`src/rtl/twin_elevator_pkg.sv`:
```
// Shared types for the twin-elevator hall-call dispatcher.
// Floor codes are one-hot; indices are log2(NUM_FLOORS) bits.
package twin_elevator_pkg;

    localparam int NUM_FLOORS = 4;
    localparam int IDX_W      = $clog2(NUM_FLOORS);

    typedef logic [NUM_FLOORS-1:0] floor_t;
    typedef logic [IDX_W-1:0]      idx_t;

    typedef enum logic [1:0] {
        IDLE     = 2'd0,
        SELECT   = 2'd1,
        ISSUE    = 2'd2,
        WAIT_ACK = 2'd3
    } disp_state_e;

    typedef enum logic {
        CAR1 = 1'b0,
        CAR2 = 1'b1
    } car_sel_t;

    typedef struct packed {
        logic valid;
        idx_t idx;
    } oh_idx_t;

    function automatic oh_idx_t onehot_to_idx(floor_t f);
        oh_idx_t r;
        r.valid = $onehot(f);
        r.idx   = '0;
        for (int i = 0; i < NUM_FLOORS; i++) begin
            if (f[i]) r.idx = IDX_W'(i);
        end
        return r;
    endfunction

endpackage

```
`src/rtl/twin_elevator_dispatcher_if.sv`:
```
// Call input, car status and car command bundle between
// the call decode / car drive side and the dispatcher.
interface twin_elevator_dispatcher_if;
    import twin_elevator_pkg::*;

    logic   call_valid;
    floor_t call_floor;
    floor_t cur1;
    floor_t cur2;
    logic   busy1;
    logic   busy2;
    floor_t dest1;
    logic   go1;
    floor_t dest2;
    logic   go2;
    floor_t pending;
    logic   call_err;

    modport master (
        output call_valid, call_floor, cur1, cur2, busy1, busy2,
        input  dest1, go1, dest2, go2, pending, call_err
    );

    modport slave (
        input  call_valid, call_floor, cur1, cur2, busy1, busy2,
        output dest1, go1, dest2, go2, pending, call_err
    );

endinterface

```
`src/rtl/twin_elevator_dispatcher_car_selector.sv`:
```
// Picks the car for a target floor: nearest idle car,
// round-robin favourite on an equal-distance tie.
module car_selector
    import twin_elevator_pkg::*;
(
    input  floor_t   i_target,
    input  floor_t   i_cur1,
    input  floor_t   i_cur2,
    input  logic     i_busy1,
    input  logic     i_busy2,
    input  car_sel_t i_rr_favor,
    output car_sel_t o_sel,
    output logic     o_sel_valid,
    output logic     o_tie
);

    oh_idx_t w_t;
    oh_idx_t w_c1;
    oh_idx_t w_c2;
    idx_t    w_d1;
    idx_t    w_d2;
    logic    w_idle1;
    logic    w_idle2;

    assign w_t  = onehot_to_idx(i_target);
    assign w_c1 = onehot_to_idx(i_cur1);
    assign w_c2 = onehot_to_idx(i_cur2);

    // A car between floors has no legal position and cannot be chosen.
    assign w_idle1 = !i_busy1 && w_c1.valid;
    assign w_idle2 = !i_busy2 && w_c2.valid;

    assign w_d1 = (w_t.idx >= w_c1.idx) ? w_t.idx - w_c1.idx
                                        : w_c1.idx - w_t.idx;
    assign w_d2 = (w_t.idx >= w_c2.idx) ? w_t.idx - w_c2.idx
                                        : w_c2.idx - w_t.idx;

    always_comb begin
        o_sel       = CAR1;
        o_sel_valid = 1'b0;
        o_tie       = 1'b0;
        unique case (1'b1)
            (w_idle1 && w_idle2): begin
                o_sel_valid = w_t.valid;
                if (w_d1 < w_d2) begin
                    o_sel = CAR1;
                end else if (w_d2 < w_d1) begin
                    o_sel = CAR2;
                end else begin
                    o_sel = i_rr_favor;
                    o_tie = w_t.valid;
                end
            end
            (w_idle1 && !w_idle2): begin
                o_sel       = CAR1;
                o_sel_valid = w_t.valid;
            end
            (!w_idle1 && w_idle2): begin
                o_sel       = CAR2;
                o_sel_valid = w_t.valid;
            end
            default: begin
                o_sel_valid = 1'b0;
            end
        endcase
    end

endmodule

```
`src/rtl/twin_elevator_dispatcher.sv`:
```
// Hall-call dispatcher: latches calls into a pending set and issues
// one destination at a time to the selected car, waiting for its ack.
module twin_elevator_dispatcher
    import twin_elevator_pkg::*;
#(
    parameter int ACK_TIMEOUT = 16
)(
    input logic                     clk,
    input logic                     rst_n,
    twin_elevator_dispatcher_if.slave bus
);

    localparam int CNT_W = (ACK_TIMEOUT > 1) ? $clog2(ACK_TIMEOUT) : 1;
    localparam logic [CNT_W-1:0] CNT_MAX = CNT_W'(ACK_TIMEOUT - 1);

    localparam logic [1:0] ST_IDLE   = 2'(IDLE);
    localparam logic [1:0] ST_SELECT = 2'(SELECT);
    localparam logic [1:0] ST_ISSUE  = 2'(ISSUE);
    localparam logic [1:0] ST_WAIT   = 2'(WAIT_ACK);

    logic [1:0]       r_state;
    floor_t           r_pending;
    floor_t           r_target;
    floor_t           r_dest1;
    floor_t           r_dest2;
    logic             r_go1;
    logic             r_go2;
    logic             r_err;
    car_sel_t         r_sel;
    car_sel_t         r_rr;
    logic [CNT_W-1:0] r_cnt;

    logic     w_legal;
    logic     w_served;
    floor_t   w_set;
    floor_t   w_clr;
    floor_t   w_target;
    logic     w_busy_sel;
    logic     w_ack;
    car_sel_t w_sel;
    logic     w_sel_valid;
    logic     w_tie;

    assign w_legal  = $onehot(bus.call_floor);
    assign w_served = (bus.call_floor == bus.cur1 && !bus.busy1) ||
                      (bus.call_floor == bus.cur2 && !bus.busy2);
    assign w_set    = (bus.call_valid && w_legal && !w_served)
                      ? bus.call_floor : '0;

    // Isolate the lowest set pending bit.
    assign w_target = r_pending & (~r_pending + floor_t'(1));

    assign w_busy_sel = (r_sel == CAR1) ? bus.busy1 : bus.busy2;
    assign w_ack      = (r_state == ST_WAIT) && w_busy_sel;
    assign w_clr      = w_ack ? r_target : '0;

    car_selector u_sel (
        .i_target    (w_target),
        .i_cur1      (bus.cur1),
        .i_cur2      (bus.cur2),
        .i_busy1     (bus.busy1),
        .i_busy2     (bus.busy2),
        .i_rr_favor  (r_rr),
        .o_sel       (w_sel),
        .o_sel_valid (w_sel_valid),
        .o_tie       (w_tie)
    );

    always_ff @(posedge clk or negedge rst_n) begin
        if (!rst_n) begin
            r_state   <= ST_IDLE;
            r_pending <= '0;
            r_target  <= '0;
            r_dest1   <= '0;
            r_dest2   <= '0;
            r_go1     <= 1'b0;
            r_go2     <= 1'b0;
            r_err     <= 1'b0;
            r_sel     <= CAR1;
            r_rr      <= CAR1;
            r_cnt     <= '0;
        end else begin
            r_pending <= (r_pending | w_set) & ~w_clr;
            r_err     <= bus.call_valid && !w_legal;
            r_go1     <= 1'b0;
            r_go2     <= 1'b0;
            unique case (r_state)
                ST_IDLE: begin
                    if (|r_pending && (!bus.busy1 || !bus.busy2))
                        r_state <= ST_SELECT;
                end
                ST_SELECT: begin
                    if (w_sel_valid) begin
                        r_sel    <= w_sel;
                        r_target <= w_target;
                        if (w_tie)
                            r_rr <= (r_rr == CAR1) ? CAR2 : CAR1;
                        r_state  <= ST_ISSUE;
                    end else begin
                        r_state  <= ST_IDLE;
                    end
                end
                ST_ISSUE: begin
                    if (r_sel == CAR1) begin
                        r_go1   <= 1'b1;
                        r_dest1 <= r_target;
                    end else begin
                        r_go2   <= 1'b1;
                        r_dest2 <= r_target;
                    end
                    r_cnt   <= '0;
                    r_state <= ST_WAIT;
                end
                ST_WAIT: begin
                    // A timeout leaves the call pending for a fresh arbitration.
                    if (w_busy_sel || r_cnt == CNT_MAX)
                        r_state <= ST_IDLE;
                    else
                        r_cnt <= r_cnt + 1'b1;
                end
                default: r_state <= ST_IDLE;
            endcase
        end
    end

    assign bus.dest1    = r_dest1;
    assign bus.go1      = r_go1;
    assign bus.dest2    = r_dest2;
    assign bus.go2      = r_go2;
    assign bus.pending  = r_pending;
    assign bus.call_err = r_err;

endmodule

```
`src/flat_wrapper.sv`:
```
// flat-port wrapper written by rule: the top's interface ports become plain ports
module twin_elevator_dispatcher_flat import twin_elevator_pkg::*;
#(
    parameter int ACK_TIMEOUT = 16
)
  (clk, rst_n, bus_call_valid, bus_call_floor, bus_cur1, bus_cur2, bus_busy1, bus_busy2, bus_dest1, bus_go1, bus_dest2, bus_go2, bus_pending, bus_call_err);
  twin_elevator_dispatcher_if bus_i ();
  input logic clk;
  input logic rst_n;
  input wire logic [$bits(bus_i.call_valid)-1:0] bus_call_valid;
  input wire logic [$bits(bus_i.call_floor)-1:0] bus_call_floor;
  input wire logic [$bits(bus_i.cur1)-1:0] bus_cur1;
  input wire logic [$bits(bus_i.cur2)-1:0] bus_cur2;
  input wire logic [$bits(bus_i.busy1)-1:0] bus_busy1;
  input wire logic [$bits(bus_i.busy2)-1:0] bus_busy2;
  output wire logic [$bits(bus_i.dest1)-1:0] bus_dest1;
  output wire logic [$bits(bus_i.go1)-1:0] bus_go1;
  output wire logic [$bits(bus_i.dest2)-1:0] bus_dest2;
  output wire logic [$bits(bus_i.go2)-1:0] bus_go2;
  output wire logic [$bits(bus_i.pending)-1:0] bus_pending;
  output wire logic [$bits(bus_i.call_err)-1:0] bus_call_err;
  assign bus_i.call_valid = bus_call_valid;
  assign bus_i.call_floor = bus_call_floor;
  assign bus_i.cur1 = bus_cur1;
  assign bus_i.cur2 = bus_cur2;
  assign bus_i.busy1 = bus_busy1;
  assign bus_i.busy2 = bus_busy2;
  assign bus_dest1 = bus_i.dest1;
  assign bus_go1 = bus_i.go1;
  assign bus_dest2 = bus_i.dest2;
  assign bus_go2 = bus_i.go2;
  assign bus_pending = bus_i.pending;
  assign bus_call_err = bus_i.call_err;
  twin_elevator_dispatcher #(.ACK_TIMEOUT(ACK_TIMEOUT)) u_core (.clk(clk), .rst_n(rst_n), .bus(bus_i));
endmodule
```
`config.mk`:
```
export PLATFORM = asap7
export DESIGN_NAME = twin_elevator_dispatcher_flat
export DESIGN_NICKNAME = d
export VERILOG_FILES = /design/src/rtl/twin_elevator_pkg.sv /design/src/rtl/twin_elevator_dispatcher_if.sv /design/src/rtl/twin_elevator_dispatcher_car_selector.sv /design/src/rtl/twin_elevator_dispatcher.sv /design/src/flat_wrapper.sv
export SDC_FILE = /design/constraint.sdc
export NUM_CORES = 1
export LEC_CHECK = 0
export BUFFER_PORTS_ARGS = -buffer_cell BUFx4_ASAP7_75t_R
export CAP_MARGIN = 0
export CORE_UTILIZATION = 30
export CORNER = TC
export CTS_CLUSTER_SIZE = 30
export DETAILED_ROUTE_END_ITERATION = 8
export PLACE_DENSITY_LB_ADDON = 0.1
export REMOVE_ABC_BUFFERS = 1
export SYNTH_ARGS = -nofsm -noshare
export SYNTH_HDL_FRONTEND = slang
export SYNTH_SLANG_ARGS = --single-unit
```
`constraint.sdc`:
```
# times in ps, capacitances in fF
create_clock -name clk -period 919 [get_ports clk]
set_clock_uncertainty 5 [all_clocks]
set_input_delay 183.8 -clock clk [delete_from_list [all_inputs] [get_ports clk]]
set_output_delay 183.8 -clock clk [all_outputs]
set_load 5 [all_outputs]
```
==> results.cfg, run 1 <==
[run_status]
status = finished clean

[synth]
netlist_area_um2 = 25.62
yosysUniqueCellTypes = 32
synthFlopType = DFFASRHQNx1
ys_warn_count = 1
ys_ff_latch = 27
synthCells = 187
ys_seq_area_share_pct = 39.95
syn_area_per_cell_um2 = 0.1370
synthArstFlopShare_pct = 100.0

[worst_hold_path]
min_path_type = reg2reg
holdPathEnd = u_core.bus.dest1[3]
whs_path_depth = 1
min_from = u_core.bus.dest1[3]

[global_routing]
grt_pass1_wl_um = 787
grt_max_degree = 28
grt_usage_pct = 4.794
first_global_vias = 1740
grt-ovfl-total = 0

[setup_path]
reg2reg_depth = 7
cp.arrival_ps = 231
timing.critical_path.from_type = flop
required_ps = 730
reg2reg_from = u_core.bus.pending[0]
cp_max_fo = 8
worst-setup-path-type = reg2out
rrSetupSlack_ps = 576
r2r-end = u_core.r_rr
crit_path_end_kind = primary output

[clocking]
clock-sinks = 27
cts_buffers = 3
clock_latency_ps = 53
post-cts-setup-buffer-count = 0
cts_resized = 0
clockBufferDepth = 2
clk_pin_slew_ps = 51
clockRootBuffer = BUFx2
h-tree-depth = 1
cts_tree = done
cts_hold_buffers = 0

[final_layout]
area_growth_pct = 21.97
fin_nets = 258
regArea_um2 = 10.24
drive_above_1_share_pct = 33.75
final_cell_mix = BUFx4 (31), DFFASRHQNx1 (27), TIEHIx1 (27)
n_antenna_cell = 0
fillers = 423
layout_commonest_cell = BUFx4
multiInputGateArea_um2 = 13.18

[placement]
io_buffers = 31
dpl.hpwl_um = 385.6
globalplace.congestion = 0.5330

[timing]
finalSetupViolCount = 0
slew_viol_final = 0
hold_viol = 0
rsz0062_at_grt = false
relSlewSlack_pct = 72.92
post-route-period-util_pct = 45.71
period_needed_ps = 420.0
tightestPinTransition_ps = 86.64
clock.fmax_mhz = 2381
setup_tns_ps = 0

[power]
power_uw = 196.8
switching_share_pct = 43.69
p_clk_share_pct = 7.7
p_leak_nw = 20.71
ir_drop_v = 0.001408
power.density_nw_per_um2 = 6298
p_comb_share_pct = 55.0
intPower_uw = 110.8
seqPwrFrac_pct = 37.3
power.switching_uw = 85.97

[drt]
vias = 1768
remaining_drc_errors = 0
routed_via_density = 5.778
wl_um = 478
wl_per_cell_um = 1.562
drt_pass1_iterations = 2
drt_iter0_drc = 15
ant_nets = 0

[floorplan]
design.die.area_um2 = 126.3
fp.coreArea_um2 = 81.79
rows = 33
die_h_um = 11.24
start_util_pct = 31.32
die_x_um = 11.24
ioPinCount = 32

[run]
maxCapViolCount = 0
[flip-flops by register name (all words and copies together) (netlist names)]
register and count:
u_core.r_cnt 4, u_core.bus.dest2 4, u_core.bus.go2 1, u_core.r_rr 1, u_core.bus.pending 4, u_core.r_sel 1, u_core.bus.go1 1, u_core.bus.call_err 1
u_core.bus.dest1 4, u_core.r_state 2, u_core.r_target 4
[kinds of logic after synthesis]
| family | after synthesis | synth area share (%) |
|---|---|---|
| other | 1 | 0.1707 |
| and+or+nand+nor | 55 | 20.26 |
| buffers and inverters | 35 | 8.423 |
| xor gates and xnor gates | 13 | 8.196 |
| AOI/OAI and AO/OA | 56 | 22.99 |
| DFF | 27 | 39.95 |
[final cells by class]
| cell class | instances | share of cell area, % |
|---|---|---|
| timing repair buffer | 31 | 10.13 |
| tap | 66 | 6.160 |
| sequential | 27 | 32.76 |
| clock inverter | 1 | 0.2800 |
| multi-input combinational | 124 | 42.18 |
| clock buffer | 3 | 0.7000 |
| inverter | 27 | 4.013 |
| tie | 27 | 3.780 |
[worst max-delay path, cell delays in order, from the launching register on]
cell and delay, ps:
DFFASRHQNx1 102, INVx2 35, BUFx4 39
[metrics by stage]
| stage | hold WS [ps] | cell area (um^2) | utilization (%) | setup slack [ps] | std cells |
|---|---|---|---|---|---|
| global placement | 53.48 | 30.94 | 37.83 | 478.5 | 302 |
| CTS | 51.35 | 31.24 | 38.20 | 497.5 | 306 |
| detailed placement | 53.91 | 30.94 | 37.83 | 477.6 | 302 |
| global route | 52.91 | 31.24 | 38.20 | 490.0 | 306 |
| finish | 49.73 | 31.24 | 38.20 | 499.0 | 306 |
| floorplan | 50.90 | 25.85 | - | 526.4 | 205 |
[Yosys cell counts (all sizes together) (2+ instances only)]
master | n | area (um^2)
OAI21 | 6 | 0.6998
AND2 | 4 | 0.3499
OA21 | 19 | 1.939
AOI21 | 10 | 1.166
BUF | 8 | 0.9040
XNOR2 | 2 | 0.3353
NAND2 | 11 | 1.021
AND3 | 9 | 0.7873
NOR2 | 3 | 0.2624
DFFASRHQN | 27 | 10.24
INV | 27 | 1.254
OR4 | 5 | 0.5103
XOR2 | 11 | 1.764
OA211 | 2 | 0.2333
AO21 | 16 | 1.414
AND4 | 5 | 0.5103
OR3 | 13 | 1.137
OR2 | 2 | 0.1750
[routing by layer]
layer,global-route usage (%),wire length (um)
M2,10.52,197
M3,9.558,230
M4,1.775,39
M5,1.542,11
M6,0,0
M7,0,0
[power groups by stage]
stage,combinational [mW],clock [mW],sequential [mW]
finish,0.108,0.0151,0.0734
floorplan,0.0837,0,0.0720
detailed placement,0.109,0,0.0751
CTS,0.109,0.0155,0.0738
global placement,0.109,0,0.0752
global route,0.114,0.0162,0.0752
[worst max path at each step]
stage                     startpoint                 end  slack (ps)  depth (start not counted)
2_1_floorplan            bus_cur2[2]         u_core.r_rr         526                          7
3_3_place_gp             bus_cur1[3]  u_core.r_target[3]         478                          8
3_5_place_dp             bus_cur1[3]  u_core.r_target[3]         478                          8
4_1_cts        u_core.bus.pending[0]      bus_pending[0]         498                          2
5_1_grt        u_core.bus.pending[0]      bus_pending[0]         490                          2
6_report       u_core.bus.pending[0]      bus_pending[0]         499                          2
Note: power is estimated with default switching activity, not from simulation.
==> inputs of run 2 (changes only) <==
==> constraint.sdc (replaced) <==
# times in ps, capacitances in fF
create_clock -name clk -period 350 [get_ports clk]
set_clock_uncertainty 5 [all_clocks]
set_input_delay 70 -clock clk [delete_from_list [all_inputs] [get_ports clk]]
set_output_delay 70 -clock clk [all_outputs]
set_load 5 [all_outputs]
==> run 2 against run 1 <==
Cell count grew 0.33%. Clock power rose by 150%. Combinational power rose to 2.7 times the previous value. Critical path type is now reg2reg. Largest power group unchanged.
==> results.cfg, run 2 (synthesized netlist as in run 1, its figures left out) <==
[worst_hold_path]
min_path_type = in2async

[clocking]
cts_resized = 0
post-cts-setup-buffer-count = 0
cts_hold_buffers = 0
clockRootBuffer = BUFx2
cts_tree = done
clockBufferDepth = 2
h-tree-depth = 1
clock-sinks = 27
cts_buffers = 3
clk_pin_slew_ps = 44
clock_latency_ps = 51

[drt]
vias = 1747
wl_um = 462
remaining_drc_errors = 0
wl_per_cell_um = 1.505
routed_via_density = 5.691
drt_pass1_iterations = 2
drt_iter0_drc = 51
ant_nets = 0

[setup_path]
r2r-end = u_core.r_rr
rrSetupSlack_ps = 23
timing.critical_path.from_type = flop
cp_max_fo = 5
reg2reg_from = u_core.bus.pending[1]
worst-setup-path-type = reg2reg
crit_path_end_kind = flop
cp.arrival_ps = 358
reg2reg_depth = 7
required_ps = 381

[power]
power.switching_uw = 221.5
p_clk_share_pct = 7.3
switching_share_pct = 42.94
ir_drop_v = 0.003757
intPower_uw = 294.3
p_comb_share_pct = 55.8
seqPwrFrac_pct = 36.9
power.density_nw_per_um2 = 16470
p_leak_nw = 20.78

[global_routing]
grt_max_degree = 28
grt_usage_pct = 4.836
grt-ovfl-total = 0
grt_pass1_wl_um = 798
first_global_vias = 1723

[placement]
dpl.hpwl_um = 382.4
dp_cells = 303
io_buffers = 31
globalplace.congestion = 0.5333
placed_cell_area_um2 = 31.03

[timing]
period_needed_ps = 326.9
clock.fmax_mhz = 3059
tightestPinTransition_ps = 83.12
whs_ps = 14.95
finalSetupViolCount = 0
rsz0062_at_grt = false
post-route-period-util_pct = 93.41
relSlewSlack_pct = 74.03
slew_viol_final = 0
setup_tns_ps = 0
hold_viol = 0

[run]
maxCapViolCount = 0

[final_layout]
drive_above_1_share_pct = 34.02
layout_commonest_cell = BUFx4
fin_nets = 259
postLayoutCellArea_um2 = 31.32
final_cell_mix = BUFx4 (31), DFFASRHQNx1 (27), TIEHIx1 (27)
fillers = 449
regArea_um2 = 10.24
final_util_pct = 38.29
multiInputGateArea_um2 = 13.18
area_growth_pct = 22.25
n_antenna_cell = 0
finish.cell_count_without_fillers = 307

[floorplan]
rows = 33
ioPinCount = 32
die_h_um = 11.24
start_util_pct = 31.32
fp.coreArea_um2 = 81.79
design.die.area_um2 = 126.3
die_x_um = 11.24

[run_status]
status = finished clean
[run 2: worst max-delay path by stage]
| stage | startpoint | end | slack [ps] | depth (start not counted) |
|---|---|---|---|---|
| 5_1_grt | u_core.bus.pending[1] | u_core.r_rr | 15 | 7 |
| 3_5_place_dp | bus_cur1[3] | u_core.r_target[2] | 20 | 8 |
| 3_3_place_gp | bus_cur1[3] | u_core.r_target[3] | 22 | 8 |
| 4_1_cts | u_core.bus.pending[1] | u_core.r_rr | 22 | 7 |
| 6_report | u_core.bus.pending[1] | u_core.r_rr | 23 | 7 |
| 2_1_floorplan | u_core.bus.pending[0] | u_core.r_rr | 34 | 7 |
[run 2: worst max-delay path: stages (launching register included)]
cell and delay [ps]:
DFFASRHQNx1 93, INVx3 21, AO21x1 26, AO21x1 28
AOI22x1 23, OA22x2 32, OR5x1 48, XOR2x2 35
[run 2: per-stage QoR]
stage	setup slack (ps)	power, mW
2_1_floorplan	33.87	0.4087
3_3_place_gp	22.01	0.4857
3_5_place_dp	19.52	0.4852
4_1_cts	22.49	0.5210
5_1_grt	15.30	0.5382
6_report	23.06	0.5159
[run 2: area by class of cell]
type,count,area share (%)
tie cells,27,3.771
flip-flops and latches,27,32.68
inverters,27,4.004
repair buffers,32,10.38
clock buffers,4,0.9311
multi-input cells,124,42.09
well taps,66,6.145
[run 2: power groups by stage]
stage	Sequential (mW)	Clock (mW)	Combinational [mW]
floorplan	0.189	0	0.220
global placement	0.195	0	0.291
detailed placement	0.195	0	0.290
CTS	0.191	0.0389	0.291
global route	0.194	0.0411	0.303
finish	0.191	0.0377	0.288
[run 2: layer usage]
metal,global-route usage [%],vias up,wire (um)
M6,0,0,0
M1,-,712,-
M2,10.60,971,190
M4,1.646,11,34
M5,1.575,0,11
M7,0,-,0
M3,9.757,53,226
==> inputs of run 3 (changes only) <==
--- a/config.mk
+++ b/config.mk
@@ -7,6 +7,7 @@
 export LEC_CHECK = 0
 export BUFFER_PORTS_ARGS = -buffer_cell BUFx4_ASAP7_75t_R
 export CAP_MARGIN = 0
+export CORE_MARGIN = 1.5
 export CORE_UTILIZATION = 30
 export CORNER = TC
 export CTS_CLUSTER_SIZE = 30
==> run 3 against run 2 <==
Total power rose by 1.3%. Clock power is 13% higher. Count of clock-buffer cells in the layout fell by 1. First-iteration DRC count fell by 43%. Routed wire length is 6.9% higher. Global-route usage fell by 0.71 points. Cell area up 0.14%. Sequential share of layout area about the same. Cell count stayed put. Largest cell class unchanged. Largest power group unchanged. Highest routed layer unchanged.
==> results.cfg, run 3 (synthesized netlist as in run 1, its figures left out) <==
[run_status]
status = finished clean

[placement]
dpl.hpwl_um = 404.9
dp_cells = 303
globalplace.congestion = 0.5254
io_buffers = 31

[drt]
wl_per_cell_um = 1.609
drt_pass1_iterations = 2
vias = 1758
routed_via_density = 5.726
remaining_drc_errors = 0
drt_iter0_drc = 29
wl_um = 494
ant_nets = 0

[clocking]
post-cts-setup-buffer-count = 0
clock-sinks = 27
clock_latency_ps = 57
clockBufferDepth = 2
clk_pin_slew_ps = 56
h-tree-depth = 1
cts_tree = done
cts_buffers = 3
clockRootBuffer = BUFx2
cts_resized = 0
cts_hold_buffers = 0

[timing]
rsz0062_at_grt = false
tightestPinTransition_ps = 81.91
hold_viol = 0
slew_viol_final = 0
clock.fmax_mhz = 2983
finalSetupViolCount = 0
relSlewSlack_pct = 74.40
post-route-period-util_pct = 95.78
period_needed_ps = 335.2
setup_tns_ps = 0
whs_ps = 9.437

[power]
power.density_nw_per_um2 = 16660
ir_drop_v = 0.003111
p_leak_nw = 20.87

[setup_path]
required_ps = 384
crit_path_end_kind = flop
timing.critical_path.from_type = flop
cp.arrival_ps = 369
cp_max_fo = 5
worst-setup-path-type = reg2reg

[floorplan]
design.die.area_um2 = 149.8
start_util_pct = 31.32
die_x_um = 12.24
fp.coreArea_um2 = 81.79
rows = 33
die_h_um = 12.24
ioPinCount = 32

[final_layout]
drive_above_1_share_pct = 34.02
n_antenna_cell = 0
area_growth_pct = 22.42
final_cell_mix = BUFx4 (31), DFFASRHQNx1 (27), TIEHIx1 (27)
fin_nets = 259
finish.cell_count_without_fillers = 307
layout_commonest_cell = BUFx4

[global_routing]
grt_usage_pct = 4.124
first_global_vias = 1633
grt_max_degree = 28
grt-ovfl-total = 0
grt_pass1_wl_um = 811

[worst_hold_path]
min_path_type = in2async

[run]
maxCapViolCount = 0
-- run 3: path summary, 6_finish.rpt --
check                                            from                    end  slack, ps  cells after the start
worst max-delay path            u_core.bus.pending[1]            u_core.r_rr         15                      7
min in group clk                            bus_busy1      u_core.r_state[0]         39                      3
worst min-delay path                            rst_n  u_core.bus.pending[0]          9                      1
max in group asynchronous                       rst_n            u_core.r_rr        304                      1
worst max register to register  u_core.bus.pending[1]            u_core.r_rr         15                      7
worst min register to register    u_core.bus.dest1[0]    u_core.bus.dest1[0]         50                      1
-- run 3: routing by layer --
metal / share of wire (%) / wire [um] / GRT usage [%] / vias up
M7: 0 / 0 / 0 / -
M6: 0 / 0 / 0 / 0
M5: 1.8 / 9 / 1.205 / 0
M4: 8.9 / 44 / 1.809 / 10
M3: 48 / 236 / 7.847 / 61
M2: 41 / 204 / 9.272 / 976
M1: - / - / - / 711
-- run 3: power breakdown --
group          switching [mW]  internal (mW)  total, mW
Clock                  0.0315         0.0111     0.0426
Sequential             0.0456          0.145      0.191
Combinational           0.152          0.137      0.289
Total                   0.229          0.294      0.523
-- run 3: critical path, cell delays in order (launching register included) --
cell	delay, ps
DFFASRHQNx1	96
INVx3	21
AO21x1	27
AO21x1	28
AOI22x1	23
OA22x2	32
OR5x1	48
XOR2x2	35
-- run 3: area by class of cell --
type / count / area [um^2]
Clock inverter: 1 / 0.1166
Timing Repair Buffer: 32 / 3.251
Inverter: 27 / 1.254
Clock buffer: 3 / 0.2187
Sequential cell: 27 / 10.24
Tap cell: 66 / 1.925
Multi-Input combinational cell: 124 / 13.18
Fill cell: 435 / 50.43
Tie cell: 27 / 1.181
-- run 3: metrics by stage --
step	area, um^2	worst slack [ps]	total power, mW	utilization, %
3_3_place_gp	31.03	24.10	0.4866	37.93
2_1_floorplan	25.85	33.87	0.4087	-
4_1_cts	31.36	16.64	0.5266	38.34
3_5_place_dp	31.03	20.24	0.4871	37.93
6_report	31.36	14.75	0.5226	38.34
5_1_grt	31.36	3.221	0.5443	38.34
